This design was run with a modified .lib file in place of the original IHP SG13G2 PDK's. Gate delays, capacitances and power were changed (see the excerpt below), so these are not the results of the original IHP SG13G2. The PDK's .lef, .gds and wire RC files are unchanged.

===== src/rtl/bus_block_copy.sv =====
// Bus initiator that copies a run of 16-bit words between byte-addressed regions,
// or fills a region with a constant, one request/acknowledge transaction at a time.
//
// state    | meaning
// ---------+-----------------------------------------------------------
// S_IDLE   | waiting for iStart; operands latched on accept
// S_RD_REQ | one idle bus cycle, then read request at src until iACK
// S_WR_REQ | one idle bus cycle, then write request at dst until iACK
// S_DONE   | oDone pulse with oErr=0, then back to idle
// S_ERR    | oDone pulse with oErr=1 after a request timed out
module bus_block_copy #(
  parameter int ADDR_W  = 20,
  parameter int LEN_W   = 16,
  parameter int TIMEOUT = 1023
) (
  input  logic              iCLK,
  input  logic              iRST,
  input  logic              iStart,
  input  logic              iMode,
  input  logic [ADDR_W-1:0] iSrc_addr,
  input  logic [ADDR_W-1:0] iDst_addr,
  input  logic [LEN_W-1:0]  iLen_words,
  input  logic [15:0]       iFill,
  input  logic              iACK,
  input  logic [15:0]       iData,
  output logic [ADDR_W-1:0] oAddr,
  output logic              oBus_en,
  output logic [1:0]        oByte_en,
  output logic              oRd_Nwr,
  output logic [15:0]       oData,
  output logic              oBusy,
  output logic              oDone,
  output logic              oErr
);

  localparam int TW = (TIMEOUT < 2) ? 1 : $clog2(TIMEOUT);
  localparam logic [TW-1:0]     TMR_LOAD  = TW'(TIMEOUT - 1);
  localparam logic [ADDR_W-1:0] ADDR_STEP = ADDR_W'(2);

  typedef enum logic [2:0] {S_IDLE, S_RD_REQ, S_WR_REQ, S_DONE, S_ERR} state_t;

  state_t             state;
  logic [ADDR_W-1:0]  src_q;
  logic [ADDR_W-1:0]  dst_q;
  logic [LEN_W-1:0]   rem_q;
  logic               mode_q;
  logic [15:0]        fill_q;
  logic [15:0]        data_q;
  logic [TW-1:0]      tmr_q;

  always_ff @(posedge iCLK) begin
    if (iRST) begin
      state    <= S_IDLE;
      src_q    <= '0;
      dst_q    <= '0;
      rem_q    <= '0;
      mode_q   <= 1'b0;
      fill_q   <= '0;
      data_q   <= '0;
      tmr_q    <= '0;
      oAddr    <= '0;
      oBus_en  <= 1'b0;
      oByte_en <= 2'b00;
      oRd_Nwr  <= 1'b0;
      oData    <= '0;
      oBusy    <= 1'b0;
      oDone    <= 1'b0;
      oErr     <= 1'b0;
    end else begin
      case (state)
        S_IDLE: begin
          if (iStart) begin
            src_q  <= iSrc_addr;
            dst_q  <= iDst_addr;
            rem_q  <= iLen_words;
            mode_q <= iMode;
            fill_q <= iFill;
            oBusy  <= 1'b1;
            if (iLen_words == '0) begin
              oDone <= 1'b1;
              state <= S_DONE;
            end else if (iMode) begin
              state <= S_WR_REQ;
            end else begin
              state <= S_RD_REQ;
            end
          end
        end

        // Entering a request state always leaves the bus idle for one cycle first.
        S_RD_REQ: begin
          if (!oBus_en) begin
            oBus_en  <= 1'b1;
            oByte_en <= 2'b11;
            oRd_Nwr  <= 1'b1;
            oAddr    <= src_q;
            tmr_q    <= TMR_LOAD;
          end else if (iACK) begin
            oBus_en  <= 1'b0;
            oByte_en <= 2'b00;
            data_q   <= iData;
            src_q    <= src_q + ADDR_STEP;
            state    <= S_WR_REQ;
          end else if (tmr_q == '0) begin
            oBus_en  <= 1'b0;
            oByte_en <= 2'b00;
            oDone    <= 1'b1;
            oErr     <= 1'b1;
            state    <= S_ERR;
          end else begin
            tmr_q <= tmr_q - TW'(1);
          end
        end

        S_WR_REQ: begin
          if (!oBus_en) begin
            oBus_en  <= 1'b1;
            oByte_en <= 2'b11;
            oRd_Nwr  <= 1'b0;
            oAddr    <= dst_q;
            oData    <= mode_q ? fill_q : data_q;
            tmr_q    <= TMR_LOAD;
          end else if (iACK) begin
            oBus_en  <= 1'b0;
            oByte_en <= 2'b00;
            dst_q    <= dst_q + ADDR_STEP;
            rem_q    <= rem_q - LEN_W'(1);
            if (rem_q == LEN_W'(1)) begin
              oDone <= 1'b1;
              state <= S_DONE;
            end else if (mode_q) begin
              state <= S_WR_REQ;
            end else begin
              state <= S_RD_REQ;
            end
          end else if (tmr_q == '0) begin
            oBus_en  <= 1'b0;
            oByte_en <= 2'b00;
            oDone    <= 1'b1;
            oErr     <= 1'b1;
            state    <= S_ERR;
          end else begin
            tmr_q <= tmr_q - TW'(1);
          end
        end

        S_DONE, S_ERR: begin
          oDone <= 1'b0;
          oErr  <= 1'b0;
          oBusy <= 1'b0;
          state <= S_IDLE;
        end

        default: state <= S_IDLE;
      endcase
    end
  end

endmodule


===== config.mk =====
export PLATFORM = ihp-sg13g2
export DESIGN_NAME = bus_block_copy
export DESIGN_NICKNAME = d
export VERILOG_FILES = /design/src/rtl/bus_block_copy.sv
export SDC_FILE = /design/constraint.sdc
export NUM_CORES = 1
export LEC_CHECK = 0
export BUFFER_PORTS_ARGS = -buffer_cell sg13g2_buf_1
export CORE_MARGIN = 20
export CORE_UTILIZATION = 41
export DETAILED_ROUTE_END_ITERATION = 10
export LIB_FILES = /design/modified/sg13g2_stdcell_typ_1p20V_25C.lib
export PLACE_DENSITY = 0.68
export SETUP_SLACK_MARGIN = 0.15
export SYNTH_ARGS = -nofsm -noshare
export SYNTH_HDL_FRONTEND = slang
export SYNTH_SLANG_ARGS = --single-unit

===== constraint.sdc =====
create_clock -name iCLK -period 5.3 [get_ports iCLK]
set_input_delay 1.06 -clock iCLK [delete_from_list [all_inputs] [get_ports iCLK]]
set_output_delay 1.06 -clock iCLK [all_outputs]
set_load 0.03 [all_outputs]

===== ihp-sg13g2_excerpts/config.mk =====
# From ihp-sg13g2/config.mk (excerpt)
# A value set with ?= is a default, which the design's own settings replace.
export DONT_USE_CELLS += \
sg13g2_lgcp_1 \
sg13g2_sighold \
sg13g2_slgcp_1 \
sg13g2_dfrbp_2
export IO_PLACER_V ?= Metal2
export IO_PLACER_H ?= Metal3
export MIN_ROUTING_LAYER    ?= Metal2
export MAX_ROUTING_LAYER    ?= Metal5

===== ihp-sg13g2_excerpts/tech.lef =====
# From ihp-sg13g2/lef/sg13g2_tech.lef (excerpt)
LAYER Metal2
  TYPE ROUTING ;
  DIRECTION VERTICAL ;
  PITCH 0.48 ;
  WIDTH 0.20 ;
END Metal2
LAYER Metal3
  TYPE ROUTING ;
  DIRECTION HORIZONTAL ;
  PITCH 0.42 ;
  WIDTH 0.20 ;
END Metal3
LAYER Metal4
  TYPE ROUTING ;
  DIRECTION VERTICAL ;
  PITCH 0.48 ;
  WIDTH 0.20 ;
END Metal4
LAYER Metal5
  TYPE ROUTING ;
  DIRECTION HORIZONTAL ;
  PITCH 0.42 ;
  WIDTH 0.20 ;
END Metal5
# From ihp-sg13g2/lef/sg13g2_stdcell.lef (excerpt)
SITE CoreSite
  CLASS CORE ;
  SIZE 0.48 BY 3.78 ;
END CoreSite

===== ihp-sg13g2_excerpts/setRC.tcl =====
# From ihp-sg13g2/setRC.tcl (excerpt)
# kohm/um and pF/um, for estimates until the routed wires are extracted.
set_layer_rc -layer Metal2 -resistance 2.53519E-03 -capacitance 1.69121E-04
set_layer_rc -layer Metal3 -resistance 1.54329E-03 -capacitance 1.82832E-04
set_layer_rc -layer Metal4 -resistance 6.31424E-04 -capacitance 1.66454E-04
set_layer_rc -layer Metal5 -resistance 6.84051E-04 -capacitance 8.57431E-05
set_wire_rc -signal -resistance 2.07259E-03 -capacitance 1.73072E-04
set_wire_rc -clock -resistance 2.48603E-03 -capacitance 1.44812E-04

===== ihp-sg13g2_excerpts/modified/cells.lib =====
/* Modified .lib (not the original IHP SG13G2 values) */
/* An excerpt, not the whole library; the values are the modified ones that the flow read. Cells:
   for some kinds of gate, the type with the most instances after synthesis of run 1. Some cells of
   the worst setup path after synthesis of run 1 are included. Some of that path's arcs have their
   delay table, with only the index points near the path's slews and loads. Of an arc's conditions,
   only those that set its delay on the path are kept. The other tables are samples, cut to their
   first index points. Everything else is left out. */
/* /design/modified/sg13g2_stdcell_typ_1p20V_25C.lib (modified) */
library (sg13g2_stdcell_typ_1p20V_25C) {
  delay_model : table_lookup;
  capacitive_load_unit (1,pf);
  leakage_power_unit : "1pW";
  time_unit : "1ns";
  voltage_unit : "1V";
  nom_voltage : 1.2;
  power_lut_template (POWER_7x7ds1) {
    variable_1 : input_transition_time;
    variable_2 : total_output_net_capacitance;
  }
  lu_table_template (TIMING_DELAY_7x7ds1) {
    variable_1 : input_net_transition;
    variable_2 : total_output_net_capacitance;
  }
  power_lut_template (passive_POWER_7x1ds1) {
    variable_1 : input_transition_time;
  }
  cell (sg13g2_a21oi_1) {
    area : 9.072;
    cell_leakage_power : 105.319;
    pin (Y) {
      direction : "output";
      function : "!((A1*A2)+B1)";
      timing () {
        related_pin : "A2";
        timing_sense : negative_unate;
        timing_type : combinational;
        cell_rise (TIMING_DELAY_7x7ds1) {
          index_1 ("0.0186, 0.0966");
          index_2 ("0.001, 0.0234, 0.039");
          values ( \
            "0.0758248, 0.257302, 0.381981", \
            "0.114712, 0.303099, 0.427972" \
          );
        }
      }
    }
    pin (A1) {
      direction : "input";
      capacitance : 0.00265225;
    }
    pin (A2) {
      direction : "input";
      capacitance : 0.00268355;
    }
    pin (B1) {
      direction : "input";
      capacitance : 0.0025329;
    }
  }
  cell (sg13g2_a221oi_1) {
    area : 14.5152;
    pin (Y) {
      direction : "output";
      function : "!((A1*A2)+(B1*B2)+C1)";
      timing () {
        related_pin : "B2";
        timing_sense : negative_unate;
        timing_type : combinational;
        when : "(A1 * !A2 * B1 * !C1)";
        cell_rise (TIMING_DELAY_7x7ds1) {
          index_1 ("0.0186, 0.0966");
          index_2 ("0.001, 0.0234");
          values ( \
            "0.148124, 0.423522", \
            "0.188048, 0.465874" \
          );
        }
      }
    }
    pin (A1) {
      direction : "input";
      capacitance : 0.00261056;
    }
    pin (A2) {
      direction : "input";
      capacitance : 0.00264217;
    }
    pin (B1) {
      direction : "input";
      capacitance : 0.00257359;
    }
    pin (B2) {
      direction : "input";
      capacitance : 0.00265812;
    }
    pin (C1) {
      direction : "input";
      capacitance : 0.00251319;
    }
  }
  cell (sg13g2_and3_1) {
    area : 12.7008;
    cell_leakage_power : 256.659;
    pin (X) {
      direction : "output";
      function : "(A*B*C)";
      timing () {
        related_pin : "A";
        timing_sense : positive_unate;
        timing_type : combinational;
        cell_rise (TIMING_DELAY_7x7ds1) {
          index_1 ("0.0186, 0.0966");
          index_2 ("0.001, 0.0234");
          values ( \
            "0.0764153, 0.140682", \
            "0.103445, 0.168145" \
          );
        }
      }
    }
    pin (A) {
      direction : "input";
      capacitance : 0.00218072;
    }
    pin (B) {
      direction : "input";
      capacitance : 0.00216239;
    }
    pin (C) {
      direction : "input";
      capacitance : 0.00216933;
    }
  }
  cell (sg13g2_buf_1) {
    area : 7.2576;
    cell_leakage_power : 185.333;
    pin (X) {
      direction : "output";
      function : "A";
    }
    pin (A) {
      direction : "input";
      capacitance : 0.00244446;
    }
  }
  cell (sg13g2_buf_2) {
    area : 9.072;
    pin (X) {
      direction : "output";
      function : "A";
      timing () {
        related_pin : "A";
        timing_sense : positive_unate;
        timing_type : combinational;
        cell_rise (TIMING_DELAY_7x7ds1) {
          index_1 ("0.0186, 0.0966");
          index_2 ("0.001, 0.0468");
          values ( \
            "0.0801777, 0.180469", \
            "0.133717, 0.235554" \
          );
        }
      }
    }
    pin (A) {
      direction : "input";
      capacitance : 0.0028288;
    }
  }
  cell (sg13g2_buf_4) {
    area : 14.5152;
    pin (X) {
      direction : "output";
      function : "A";
      timing () {
        related_pin : "A";
        timing_sense : positive_unate;
        timing_type : combinational;
        cell_rise (TIMING_DELAY_7x7ds1) {
          index_1 ("0.0186, 0.0966");
          index_2 ("0.001, 0.0936");
          values ( \
            "0.101334, 0.209455", \
            "0.160964, 0.270776" \
          );
        }
      }
    }
    pin (A) {
      direction : "input";
      capacitance : 0.00399832;
    }
  }
  cell (sg13g2_buf_8) {
    area : 23.5872;
    pin (X) {
      direction : "output";
      function : "A";
      timing () {
        related_pin : "A";
        timing_sense : positive_unate;
        timing_type : combinational;
        cell_rise (TIMING_DELAY_7x7ds1) {
          index_1 ("0.0186, 0.0966");
          index_2 ("0.001, 0.1872");
          values ( \
            "0.0798947, 0.184057", \
            "0.13396, 0.239804" \
          );
        }
      }
    }
    pin (A) {
      direction : "input";
      capacitance : 0.00925104;
    }
  }
  cell (sg13g2_dfrbpq_1) {
    area : 48.9888;
    cell_leakage_power : 510.516;
    pin (Q) {
      direction : "output";
      function : "IQ";
      timing () {
        related_pin : "CLK";
        timing_sense : non_unate;
        timing_type : rising_edge;
        cell_rise (TIMING_DELAY_7x7ds1) {
          index_1 ("0.0186, 0.0966, 0.174");
          index_2 ("0.001, 0.0234");
          values ( \
            "0.214147, 0.303532", \
            "0.26562, 0.355792", \
            "0.300786, 0.390793" \
          );
        }
      }
    }
    pin (CLK) {
      direction : "input";
      capacitance : 0.00274198;
      internal_power () {
        rise_power (passive_POWER_7x1ds1) {
          index_1 ("0.0186, 0.0966, 0.174");
          values ( \
            "0.0144713, 0.0139653, 0.0139998" \
          );
        }
      }
    }
    pin (D) {
      direction : "input";
      capacitance : 0.00140542;
    }
    pin (RESET_B) {
      direction : "input";
      capacitance : 0.00503579;
    }
    ff (IQ,IQN) {
      clear : "RESET_B'";
      clocked_on : "CLK";
      next_state : "D";
    }
  }
  cell (sg13g2_inv_1) {
    area : 5.4432;
    cell_leakage_power : 96.3949;
    pin (Y) {
      direction : "output";
      function : "!(A)";
      timing () {
        related_pin : "A";
        timing_sense : negative_unate;
        timing_type : combinational;
        cell_rise (TIMING_DELAY_7x7ds1) {
          index_1 ("0.0186, 0.0966");
          index_2 ("0.001, 0.0234, 0.039");
          values ( \
            "0.0172743, 0.0713134, 0.107635", \
            "0.0334601, 0.106998, 0.144767" \
          );
        }
      }
    }
    pin (A) {
      direction : "input";
      capacitance : 0.00301082;
    }
  }
  cell (sg13g2_mux2_1) {
    area : 18.144;
    cell_leakage_power : 266.046;
    pin (X) {
      direction : "output";
      function : "(!S*A0)+(S*A1)";
      timing () {
        related_pin : "A0";
        timing_sense : positive_unate;
        timing_type : combinational;
        cell_rise (TIMING_DELAY_7x7ds1) {
          index_1 ("0.0186, 0.0966");
          index_2 ("0.001, 0.0234, 0.039");
          values ( \
            "0.0917597, 0.173782, 0.225339", \
            "0.133007, 0.215416, 0.267085" \
          );
        }
      }
      internal_power () {
        related_pin : "S";
        rise_power (POWER_7x7ds1) {
          index_1 ("0.0186, 0.0966, 0.174");
          index_2 ("0.001, 0.0234");
          values ( \
            "0.0107106, 0.0111597", \
            "0.0106028, 0.0110291", \
            "0.010566, 0.0109088" \
          );
        }
      }
    }
    pin (A0) {
      direction : "input";
      capacitance : 0.00308641;
    }
    pin (A1) {
      direction : "input";
      capacitance : 0.00320192;
    }
    pin (S) {
      direction : "input";
      capacitance : 0.00560584;
    }
  }
  cell (sg13g2_nand2_1) {
    area : 7.2576;
    cell_leakage_power : 97.4947;
    pin (Y) {
      direction : "output";
      function : "!(A*B)";
    }
    pin (A) {
      direction : "input";
      capacitance : 0.00253962;
    }
    pin (B) {
      direction : "input";
      capacitance : 0.00262075;
    }
  }
  cell (sg13g2_nand3_1) {
    area : 9.072;
    pin (Y) {
      direction : "output";
      function : "!(A*B*C)";
      timing () {
        related_pin : "B";
        timing_sense : negative_unate;
        timing_type : combinational;
        cell_fall (TIMING_DELAY_7x7ds1) {
          index_1 ("0.0186, 0.0966");
          index_2 ("0.001, 0.0234");
          values ( \
            "0.0645109, 0.228258", \
            "0.0959541, 0.269909" \
          );
        }
      }
      timing () {
        related_pin : "C";
        timing_sense : negative_unate;
        timing_type : combinational;
        cell_fall (TIMING_DELAY_7x7ds1) {
          index_1 ("0.0186, 0.0966");
          index_2 ("0.001, 0.0234");
          values ( \
            "0.0691528, 0.232941", \
            "0.1003, 0.270753" \
          );
        }
      }
    }
    pin (A) {
      direction : "input";
      capacitance : 0.0025342;
    }
    pin (B) {
      direction : "input";
      capacitance : 0.00264835;
    }
    pin (C) {
      direction : "input";
      capacitance : 0.00262167;
    }
  }
  cell (sg13g2_nor2_1) {
    area : 7.2576;
    cell_leakage_power : 139.311;
    pin (Y) {
      direction : "output";
      function : "!(A+B)";
      timing () {
        related_pin : "A";
        timing_sense : negative_unate;
        timing_type : combinational;
        cell_rise (TIMING_DELAY_7x7ds1) {
          index_1 ("0.0186, 0.0966, 0.174");
          index_2 ("0.001, 0.0234, 0.039");
          values ( \
            "0.0343973, 0.141792, 0.215411", \
            "0.0538007, 0.167313, 0.241179", \
            "0.0643438, 0.189581, 0.264389" \
          );
        }
      }
      internal_power () {
        related_pin : "B";
        rise_power (POWER_7x7ds1) {
          index_1 ("0.0186, 0.0966");
          index_2 ("0.001, 0.0234, 0.039");
          values ( \
            "0.00343525, 0.00407778, 0.00408163", \
            "0.00330696, 0.00368824, 0.00374286" \
          );
        }
      }
    }
    pin (A) {
      direction : "input";
      capacitance : 0.0040137;
    }
    pin (B) {
      direction : "input";
      capacitance : 0.00385316;
    }
  }
  cell (sg13g2_o21ai_1) {
    area : 9.072;
    cell_leakage_power : 177.296;
    pin (Y) {
      direction : "output";
      function : "!((A1+A2)*B1)";
      timing () {
        related_pin : "A1";
        timing_sense : negative_unate;
        timing_type : combinational;
        cell_rise (TIMING_DELAY_7x7ds1) {
          index_1 ("0.0186, 0.0966, 0.174");
          index_2 ("0.001, 0.0234, 0.039");
          values ( \
            "0.0828835, 0.277297, 0.41042", \
            "0.118232, 0.31748, 0.450953", \
            "0.141216, 0.351869, 0.485831" \
          );
        }
      }
    }
    pin (A1) {
      direction : "input";
      capacitance : 0.003911;
    }
    pin (A2) {
      direction : "input";
      capacitance : 0.0038751;
    }
    pin (B1) {
      direction : "input";
      capacitance : 0.00372317;
    }
  }
  cell (sg13g2_or2_1) {
    area : 9.072;
    cell_leakage_power : 98.8097;
    pin (X) {
      direction : "output";
      function : "(A+B)";
      timing () {
        related_pin : "A";
        timing_sense : positive_unate;
        timing_type : combinational;
        cell_rise (TIMING_DELAY_7x7ds1) {
          index_1 ("0.0186, 0.0966, 0.174");
          index_2 ("0.001, 0.0234");
          values ( \
            "0.0682037, 0.148033", \
            "0.113172, 0.193634", \
            "0.142171, 0.223685" \
          );
        }
      }
    }
    pin (A) {
      direction : "input";
      capacitance : 0.002765;
    }
    pin (B) {
      direction : "input";
      capacitance : 0.00257277;
    }
  }
  cell (sg13g2_tiehi) {
    area : 7.2576;
    cell_leakage_power : 67.3567;
    pin (L_HI) {
      direction : "output";
      function : "1";
    }
  }
  cell (sg13g2_xnor2_1) {
    area : 14.5152;
    cell_leakage_power : 336.947;
    pin (Y) {
      direction : "output";
      function : "!(A^B)";
      timing () {
        related_pin : "A";
        timing_sense : non_unate;
        timing_type : combinational;
        cell_rise (TIMING_DELAY_7x7ds1) {
          index_1 ("0.0186, 0.0966");
          index_2 ("0.001, 0.0234");
          values ( \
            "0.055484, 0.190143", \
            "0.0835766, 0.222955" \
          );
        }
      }
    }
    pin (A) {
      direction : "input";
      capacitance : 0.00517205;
    }
    pin (B) {
      direction : "input";
      capacitance : 0.00468125;
    }
  }
}

Results with the modified .lib:
Cells and area after synthesis of run 1, for the excerpt's cell types
- cells by type (cell type ; count ; total area (µm²)):
    dfrbpq_1 ; 144 ; 7054.4
    nor2_1 ; 124 ; 899.9
    nand2_1 ; 103 ; 747.5
    a21oi_1 ; 88 ; 798.3
    o21ai_1 ; 85 ; 771.1
    mux2_1 ; 48 ; 870.9
    buf_1 ; 29 ; 210.5
    nand3_1 ; 27 ; 244.9
    buf_4 ; 26 ; 377.4
    buf_2 ; 26 ; 235.9
    inv_1 ; 21 ; 114.3
    buf_8 ; 17 ; 401.0
    and3_1 ; 15 ; 190.5
    a221oi_1 ; 13 ; 188.7
    or2_1 ; 7 ; 63.5
    xnor2_1 ; 2 ; 29.0
    tiehi ; 1 ; 7.3
    types not in the excerpt (20) ; 218 ; 2332.2
    all cells ; 994 ; 15537.4

Cell delays on the worst setup path before layout of run 1
OpenSTA, ideal clock, no wires.
- kind: input to register
- arrival at the input port: 1.0600 ns
- arc by arc (cell type ; pins ; edge in and out ; input slew (ns) ; fanout ; output load (pF) ; arc delay (ns) ; arrival at the output (ns)):
    buf_2 ; A->X ; rise->rise ; 0.0000 ; 7 ; 0.0211 ; 0.1112 ; 1.1712
    nand3_1 ; C->Y ; rise->fall ; 0.0764 ; 2 ; 0.0051 ; 0.1229 ; 1.2941
    a21oi_1 ; A2->Y ; fall->rise ; 0.0918 ; 1 ; 0.0042 ; 0.1389 ; 1.4330
    buf_4 ; A->X ; rise->rise ; 0.0928 ; 7 ; 0.0333 ; 0.1963 ; 1.6294
    buf_8 ; A->X ; rise->rise ; 0.0746 ; 10 ; 0.0372 ; 0.1392 ; 1.7686
    nand3_1 ; B->Y ; rise->fall ; 0.0489 ; 1 ; 0.0026 ; 0.0887 ; 1.8573
    a221oi_1 ; B2->Y ; fall->rise ; 0.0816 ; 1 ; 0.0014 ; 0.1853 ; 2.0425
- arrival: 2.0425 ns
- required time: 5.0947 ns
- slack: 3.0522 ns

Results with the modified .lib:
==> results of run 1 <==
## kinds of logic (layout without fill, tap and decap cells)
group,after synthesis,after routing
compound gates,230,230
xor+xnor,2,2
buf+inv,120,317
flops,144,144
mux,48,48
other cells,1,144
simple gates,449,449
## placed cells by master (no fill, tap or decap)
cell and instances:
a21o_1 13, a21oi_1 88, nand4_1 23, nor3_2 4, nand2b_1 14, dfrbpq_1 144
nand2_1 103, and2_1 14, nor2b_1 13, buf_2 16, or4_1 6, and3_1 15
nand2_2 5, nor2_2 4, o21ai_1 85, or3_2 1, inv_1 21, nand3b_1 5
buf_1 230, or3_1 4, nor4_2 3, and4_1 2, buf_16 16, nand3_1 27
nor2_1 124, a221oi_1 13, inv_2 1, nor3_1 56, or4_2 1, tiehi 144
buf_8 33, a21oi_2 2, nor4_1 18, or2_1 7, mux2_1 48, xnor2_1 2
a22oi_1 29
## state kept, by name, summed over array words and instances (netlist names), 3 cells and up
signal / count
data_q: 16
src_q: 20
fill_q: 16
oData: 16
oAddr: 20
tmr_q: 10
dst_q: 20
rem_q: 16
state: 3
## power by group
part	total [W]	switching (W)	internal, W
sequential	0.00261	0.000174	0.00243
combinational	0.00161	0.000949	0.000665
clock	0.00160	0.000416	0.00118
## final cells by class
type                       instances  area [sq um]  area share (%)
tie                              144          1045           5.598
timing repair buffer             230          1669           8.941
multi-input combinational        729          7131           38.19
inverter                          22         121.6          0.6511
sequential                       144          7054           37.78
clock buffer                      65          1649           8.834
## through the flow
stage	utilization, %	hold WS, ns	setup slack [ns]
after floorplan	-	0.3709	3.052
after global placement	46.33	0.3670	2.195
after detailed placement	46.33	0.3692	2.125
after CTS	50.81	0.3856	2.512
after global routing	50.81	0.3912	2.302
final	50.81	0.3807	2.442
## metal layers
metal / routed length [um] / part of all wire, %
Metal5: 46 / 0.13
Metal4: 1128 / 3.1
Metal3: 16070 / 45
Metal2: 18760 / 52
## worst max path at each step
stage,startpoint,end,cells after the start
2_1_floorplan,iACK,dst_q[15]$_SDFFE_PP0P_,7
3_3_place_gp,iStart,rem_q[0]$_SDFFE_PP0P_,8
5_1_grt,state[1]$_SDFFE_PP0P_,dst_q[2]$_SDFFE_PP0P_,9
3_5_place_dp,iStart,rem_q[0]$_SDFFE_PP0P_,8
4_1_cts,state[1]$_SDFFE_PP0P_,rem_q[6]$_SDFFE_PP0P_,9
6_report,state[1]$_SDFFE_PP0P_,rem_q[2]$_SDFFE_PP0P_,9
## critical path: stages, from the launching register on
cell      delay, ns
dfrbpq_1       0.37
buf_1          0.36
inv_1          0.21
nor2_1         0.26
buf_1          0.29
buf_1          0.33
buf_1          0.39
mux2_1         0.28
a22oi_1        0.15
nor2_1         0.05
==> flow_summary.json, run 1 <==
{
  "yosysTopAreaCell": "dfrbpq_1",
  "power.leakage_nw": 1440,
  "grt_max_degree": 17,
  "min_period_over_period_pct": 53.92,
  "cts_root_buffer": "buf_8",
  "hold_violations": 0,
  "dpl.hpwl_mm": 28.35,
  "cts_buffers": 49,
  "fp-row-count": 50,
  "core_region_area_sq_mm": 0.03674,
  "clockBufferDepth": 3,
  "fillers": 2176,
  "nNetsFinal": 1413,
  "ctsHtreeMaxLevel": 5,
  "cts_tree": "built",
  "outcome": "finished, violations left",
  "netlist.area_leader.share_pct": 45.40,
  "relSlewSlack_pct": 79.30,
  "startpoint_type": "flip-flop",
  "io_pins": 136,
  "initial_core_util_pct": 42.29,
  "wire_per_inst_um": 26.99,
  "synth_compound_area_share_pct": 14.59,
  "clkSinkCount": 144,
  "arrival_ns": 3.27,
  "r2r-end": "rem_q[2]$_SDFFE_PP0P_",
  "maxCapViolations": 0,
  "crit_required_ns": 5.71,
  "rsz0062_at_grt": "false",
  "die_h_um": 234.7,
  "dp_cells": 1269,
  "worstReg2RegStart": "state[1]$_SDFFE_PP0P_",
  "synth_comb_area_leader": "simple AND/OR/NAND/NOR gates",
  "insertion_delay_ns": 0.58,
  "synth_area_sq_mm": 0.01554,
  "hold_depth": 2,
  "p_total_w": 0.005816,
  "routed_wirelength_mm": 36.00,
  "drtAntennaViolNets": 0,
  "worstSetupPathType": "reg -> reg",
  "rr_worst_depth": 9,
  "critical_path.max_fanout": 8,
  "globalRouteOverflowTotal": 0,
  "ys_types": 37,
  "synthTopCellsByCount": "dfrbpq_1, nor2_1, nand2_1",
  "finalInstanceArea_sq_mm": 0.01867,
  "grt_pass1_vias": 7872,
  "cp-end-kind": "flip-flop",
  "violations": "max-fanout violations",
  "taps": 0,
  "areaGrowthSynthToFinish_pct": 20.15,
  "max_freq_ghz": 0.3499,
  "syn_inst": 994,
  "setup_viol": 0,
  "clk_pin_slew_ns": 0.04,
  "finalCriticalPeriod_ns": 2.858,
  "die_w_um": 234.7,
  "drt_pre_antenna_iters": 5,
  "top_usage_layer": "Metal2",
  "drv_fanout": 1,
  "p_per_area_mw_per_mm2": 311.5,
  "route.detailed.drc": 0,
  "hold_class": "reg -> reg",
  "reg2reg_slack_ns": 2.44,
  "setup_tns_ns": 0,
  "vdd_drop_max_mv": 4.340,
  "vias": 7887,
  "synth_xor_area_share_pct": 0.1868,
  "fin_skew_ns": 0.01141,
  "dpl_cell_area_sq_mm": 0.01702,
  "metal4_usage_pct": 0.007971,
  "antenna_cells": 0,
  "drive_gt1_share_pct": 6.447,
  "ys_warn_count": 1,
  "antenna_found_initial": 0,
  "synth_area_per_cell_sq_um": 15.63,
  "routed_via_density": 5.912,
  "place_congestion": 0.5094,
  "synthMuxAreaShare_pct": 5.605,
  "layout.cells.non_filler": 1334,
  "worst_pin_slew_ns": 0.5190,
  "die_area_sq_mm": 0.05507,
  "cts_hold_buffers": 0,
  "whs_endpoint": "oData[15]$_SDFFE_PP0P_",
  "hp-start": "oData[15]$_SDFFE_PP0P_",
  "numPortBuffers": 135,
  "synth-main-ff-cell": "dfrbpq_1",
  "post-cts-setup-buffers": 0,
  "grt_use_metal2_pct": 21.41,
  "maxSlewViolCount": 0,
  "synth_simple_gate_area_share_pct": 25.50,
  "synth.area.top_cells": "dfrbpq_1, nor2_1, mux2_1, a21oi_1, o21ai_1",
  "cts_resized": 0,
  "gr-usage-all-layers_pct": 8.613,
  "metal3_usage_pct": 13.84,
  "grt_pass1_wl_mm": 54.81,
  "synth_seq_area_share_pct": 45.40,
  "dr.first_iter.drc_count": 525,
  "yosysMostFrequentCell": "dfrbpq_1",
  "synth_seq_cells": 144
}
No activity file was read; power rests on OpenSTA's default activity.
==> run 2, diff against run 1 <==
- ABC_AREA: not set -> 1
- PLACE_DENSITY: 0.68 -> 0.71
- clock period: 5.3 -> 2.3 ns (I/O delays scaled with it)
Results with the modified .lib:
==> flow_summary.json, run 2 <==
{
  "outcome": "finished, violations left",
  "violations": "max-fanout violations",
  "maxSlewViolCount": 0,
  "taps": 0,
  "arrival_ns": 2.48,
  "relSlewSlack_pct": 85.75,
  "clk_pin_slew_ns": 0.04,
  "antenna_found_initial": 0,
  "cts_buffers": 49,
  "synth_seq_cells": 144,
  "routed_via_density": 5.384,
  "dpl.hpwl_mm": 26.26,
  "drv_fanout": 1,
  "yosysTopAreaCell": "dfrbpq_1",
  "fp-row-count": 48,
  "io_pins": 136,
  "ctsHtreeMaxLevel": 5,
  "grt_max_degree": 17,
  "die_w_um": 227.1,
  "cts_root_buffer": "buf_8",
  "power.share.combinational_pct": 26.9,
  "route.detailed.drc": 0,
  "maxCapViolations": 0,
  "dp_cells": 1344,
  "insertion_delay_ns": 0.58,
  "power_frac_clock_pct": 27.1,
  "hold_class": "in -> reg",
  "hold_violations": 0,
  "synth_compound_area_share_pct": 13.35,
  "yosysMostFrequentCell": "nor2_1",
  "synthTopCellsByCount": "nor2_1, dfrbpq_1, inv_1",
  "p_sw_share_pct": 26.05,
  "syn_inst": 1026,
  "critPathMaxStageDelay_ns": 0.27,
  "drtAntennaViolNets": 0,
  "synth_xor_area_share_pct": 1.213,
  "min_period_over_period_pct": 89.77,
  "synth.area.top_cells": "dfrbpq_1, nor2_1, a21oi_1, nor3_1, inv_1",
  "p_total_w": 0.01352,
  "setup_ws_ns": 0.2353,
  "worstSetupPathType": "reg -> reg",
  "core_region_area_sq_mm": 0.03388,
  "synth_comb_area_leader": "simple AND/OR/NAND/NOR gates",
  "gr-usage-all-layers_pct": 8.494,
  "clockBufferDepth": 3,
  "setup_viol": 0,
  "routed_wirelength_mm": 33.10,
  "max_freq_ghz": 0.4843,
  "cp_num_buf_inv": 2,
  "vdd_drop_max_mv": 8.337,
  "synth_simple_gate_area_share_pct": 27.99,
  "wire_per_inst_um": 23.00,
  "initial_core_util_pct": 42.38,
  "drt_pre_antenna_iters": 4,
  "critical_path.max_fanout": 3,
  "synth_seq_area_share_pct": 49.13,
  "ys_types": 29,
  "final_cell_mix": "nor2_1, buf_1, tiehi, dfrbpq_1, inv_1",
  "nNetsFinal": 1518,
  "worst_pin_slew_ns": 0.3573,
  "cts_hold_buffers": 0,
  "rsz0062_at_grt": "true",
  "ys_warn_count": 1,
  "synthMuxAreaShare_pct": 0,
  "grt_pass1_wl_mm": 50.82,
  "vias": 7747,
  "die_h_um": 227.1,
  "synth-main-ff-cell": "dfrbpq_1",
  "p_int_w": 0.009996,
  "switchingPower_w": 0.003521,
  "place_ws_ns": 0.04558,
  "cts_tree": "built",
  "antenna_cells": 0,
  "globalRouteOverflowTotal": 0,
  "netlist.area_leader.share_pct": 49.13,
  "layout.cells.non_filler": 1439,
  "cp-end-kind": "flip-flop",
  "grt_pass1_vias": 7830,
  "die_area_sq_mm": 0.05159,
  "power.leakage_nw": 1254,
  "synth_area_per_cell_sq_um": 14.00,
  "dr.first_iter.drc_count": 414,
  "worstPathCellList": "inv_1, nor2_2, nand2_2, nor2_2, nand2_2, nor2_2, nand2_2, nor2_2, nand2_2, nor2_2, nand2_2, nor3_2, and2_2, nand3_1, buf_1, xnor2_1, nor2_1, nor2_1, nor2_1, nor2_1",
  "critPathTopFamily": "simple AND/OR/NAND/NOR gates",
  "place_congestion": 0.5270,
  "synth_area_sq_mm": 0.01436,
  "p_per_area_mw_per_mm2": 725.6,
  "final_common_cell": "nor2_1",
  "crit_required_ns": 2.71,
  "numPortBuffers": 135,
  "crit_slowest_cell": "dfrbpq_2",
  "finalCriticalPeriod_ns": 2.065,
  "startpoint_type": "flip-flop",
  "reg_top3": "dst_q: 20 flops, oAddr: 20 flops, src_q: 20 flops",
  "areaGrowthSynthToFinish_pct": 29.75,
  "drive_gt1_share_pct": 8.270,
  "fin_skew_ns": 0.008162,
  "clkSinkCount": 144,
  "p_seq_share_pct": 46.0,
  "setup_tns_ns": 0
}
## run 2: final cells by class
class | count | area (sq um)
Clock buffer | 65 | 1649
Fill cell | 1955 | 15250
Inverter | 126 | 693.1
Multi-Input combinational cell | 696 | 6194
Sequential cell | 144 | 7060
Tie cell | 144 | 1045
Timing Repair Buffer | 264 | 1989
## run 2: layer usage
layer	track usage [%]	wire, um	part of all wire (%)	vias up
Metal5	0	20	0.060	-
Metal4	0.1110	1071	3.2	2
Metal3	13.96	15120	46	194
Metal2	20.63	16890	51	3415
Metal1	-	-	-	4136
## run 2: final timing paths
path	from	end	slack, ns	cells past startpoint
max reg2reg	dst_q[1]$_SDFFE_PP0P_	dst_q[17]$_SDFFE_PP0P_	0.24	20
min	iFill[11]	fill_q[11]$_SDFFE_PP0P_	0.09	3
max	dst_q[1]$_SDFFE_PP0P_	dst_q[17]$_SDFFE_PP0P_	0.24	20
min reg2reg	data_q[13]$_SDFFE_PP0P_	data_q[13]$_SDFFE_PP0P_	0.38	2
## run 2: power groups by stage
stage / sequential (W) / clock, W / combinational (W)
CTS: 0.00621 / 0.00369 / 0.00353
floorplan: 0.00637 / 0 / 0.00242
global route: 0.00628 / 0.00381 / 0.00404
finish: 0.00621 / 0.00366 / 0.00364
detailed placement: 0.00626 / 0 / 0.00351
global placement: 0.00624 / 0 / 0.00346
## run 2: stage by stage
stage                     util, %  hold slack [ns]  cell area [sq um]
after floorplan                 -           0.3504              15400
after global placement      49.13           0.3567              16640
after detailed placement    49.13           0.3615              16640
after CTS                   54.30          0.05438              18390
after global routing        54.99          0.05391              18630
final                       54.99          0.09353              18630
## run 2: logic make-up after synthesis
kind of cell | after synthesis
other cells | 1
simple gates | 495
buf+inv | 185
compound gates | 189
xor+xnor | 12
flops | 144
## run 2: timing repair
action / in CTS / in global routing
gates resized for setup: 3 / 28
pin swaps: 8 / 13
setup endpoints to repair: 6 / 31
setup buffers: 13 / 17
## run 2: worst reg2reg max path, delay by kind of cell (launching register included)
kind          cells  stage delay (ns)
simple gates     17             1.30
flops             1             0.27
xor+xnor          1             0.10
buf+inv           2             0.23
==> run 3, diff against run 2 <==
- CORE_UTILIZATION: 41 -> 35
- PLACE_DENSITY: 0.71 -> 0.63
Results with the modified .lib:
==> flow_summary.json, run 3 (synthesis gave the netlist of run 2 again) <==
{
  "antenna_found_initial": 0,
  "dr.max_layer_used": "Metal4",
  "route.metal3.wl_mm": 15.51,
  "wl_metal4_um": 809,
  "vdd_drop_max_mv": 9.975,
  "dr.first_iter.drc_count": 375,
  "cp_num_buf_inv": 2,
  "drv_fanout": 1,
  "rsz0062_at_grt": "true",
  "final_common_cell": "nor2_1",
  "relSlewSlack_pct": 84.85,
  "outcome": "finished, violations left",
  "ctsHtreeMaxLevel": 5,
  "fin_skew_ns": 0.01351,
  "finalCriticalPeriod_ns": 2.157,
  "min_period_over_period_pct": 93.80,
  "setup_viol": 0,
  "place_ws_ns": -0.007435,
  "numPortBuffers": 135,
  "critPathMaxStageDelay_ns": 0.27,
  "gr-usage-all-layers_pct": 7.705,
  "arrival_ns": 2.57,
  "insertion_delay_ns": 0.59,
  "drtAntennaViolNets": 0,
  "cts_hold_buffers": 0,
  "antenna_cells": 0,
  "route.detailed.drc": 0,
  "drt_pre_antenna_iters": 4,
  "wire_per_inst_um": 23.79,
  "p_per_area_mw_per_mm2": 728.4,
  "cp-end-kind": "flip-flop",
  "clockBufferDepth": 3,
  "cts_tree": "built",
  "startpoint_type": "flip-flop",
  "max_freq_ghz": 0.4635,
  "critPathTopFamily": "simple AND/OR/NAND/NOR gates",
  "die_area_sq_mm": 0.05883,
  "wl_metal2_mm": 17.64,
  "clk_pin_slew_ns": 0.04,
  "initial_core_util_pct": 36.15,
  "violations": "max-fanout violations",
  "fillers": 2474,
  "grt_max_degree": 17,
  "worstPathCellList": "nand2_2, nor3_2, nand3_1, nor3_2, nand3_1, nor3_2, nand3_1, buf_2, nor2_2, nor2_1, nor2_1, nor2_1, nor3_1, inv_1, a21oi_2",
  "grt_pass1_wl_mm": 52.16,
  "nNetsFinal": 1506,
  "hold_class": "in -> reg",
  "reg_top3": "dst_q: 20 flops, oAddr: 20 flops, src_q: 20 flops",
  "fp-row-count": 52,
  "worstSetupPathType": "reg -> reg",
  "dpl.hpwl_mm": 27.39,
  "place_congestion": 0.5105,
  "routed_via_density": 5.270,
  "io_pins": 136,
  "timing.hold.ws_ns": 0.07173,
  "die_w_um": 242.6,
  "globalRouteOverflowTotal": 0,
  "critical_path.max_fanout": 4,
  "maxCapViolations": 0,
  "worst_pin_slew_ns": 0.3798,
  "drive_gt1_share_pct": 8.760,
  "final_cell_mix": "nor2_1, buf_1, tiehi, dfrbpq_1, inv_1",
  "crit_required_ns": 2.71,
  "setup_ws_ns": 0.1427,
  "routed_wirelength_mm": 33.95,
  "cts_buffers": 49,
  "cts_root_buffer": "buf_8",
  "grt_pass1_vias": 7779,
  "clkSinkCount": 144,
  "power.leakage_nw": 1669,
  "vias": 7520,
  "taps": 0,
  "hold_violations": 0,
  "maxSlewViolCount": 0,
  "crit_slowest_cell": "dfrbpq_2",
  "core_region_area_sq_mm": 0.03972,
  "areaGrowthSynthToFinish_pct": 29.30,
  "die_h_um": 242.6
}
==> run 3: final cells by class <==
cell class	instances	area [sq um]	area share, %
sequential	144	7060	38.02
inverter	126	693.1	3.733
tie	144	1045	5.629
multi-input combinational	696	6207	33.43
clock buffer	65	1649	8.883
timing repair buffer	252	1912	10.30
==> run 3: tightest hold or removal path, stage by stage <==
cell	delay (ns)
buf_1	0.08
nor2_1	0.05
nor3_1	0.03
==> run 3: final timing paths <==
kind	cells past startpoint	start	slack, ns	to
worst max-delay path	15	src_q[1]$_SDFFE_PP0P_	0.14	src_q[16]$_SDFFE_PP0P_
worst min-delay path	3	iFill[11]	0.07	fill_q[11]$_SDFFE_PP0P_
worst max register to register	15	src_q[1]$_SDFFE_PP0P_	0.14	src_q[16]$_SDFFE_PP0P_
worst min register to register	2	oData[14]$_SDFFE_PP0P_	0.38	oData[14]$_SDFFE_PP0P_
==> run 3: repair_timing <==
| action | 4_1_cts | 5_1_grt |
|---|---|---|
| endpoints found under the setup margin | 6 | 60 |
| pin swaps | 4 | 11 |
| setup buffers | 4 | 12 |
| gates resized for setup | 2 | 33 |
==> run 3: layer usage <==
metal | up-vias | GRT usage (%)
Metal5 | - | 0
Metal4 | 0 | 0.08903
Metal3 | 126 | 12.78
Metal2 | 3276 | 18.56
Metal1 | 4118 | -
==> run 3: power breakdown <==
| group | switching [W] | total (W) | internal, W |
|---|---|---|---|
| sequential | 0.000359 | 0.00623 | 0.00587 |
| clock | 0.000956 | 0.00368 | 0.00272 |
| combinational | 0.00221 | 0.00362 | 0.00141 |
| total | 0.00353 | 0.0135 | 0.0100 |
==> run 3: through the flow <==
stage                     power [W]  instance area (sq um)  util (%)  instances   TNS (ns)
final                       0.01352                  18570     46.74       1427          0
after global routing        0.01420                  18570     46.74       1427          0
after CTS                   0.01348                  18350     46.19       1415          0
after detailed placement   0.009798                  16670     41.96       1346  -0.007435
after global placement     0.009755                  16670     41.96       1346          0
after floorplan            0.008788                  15400         -       1169          0
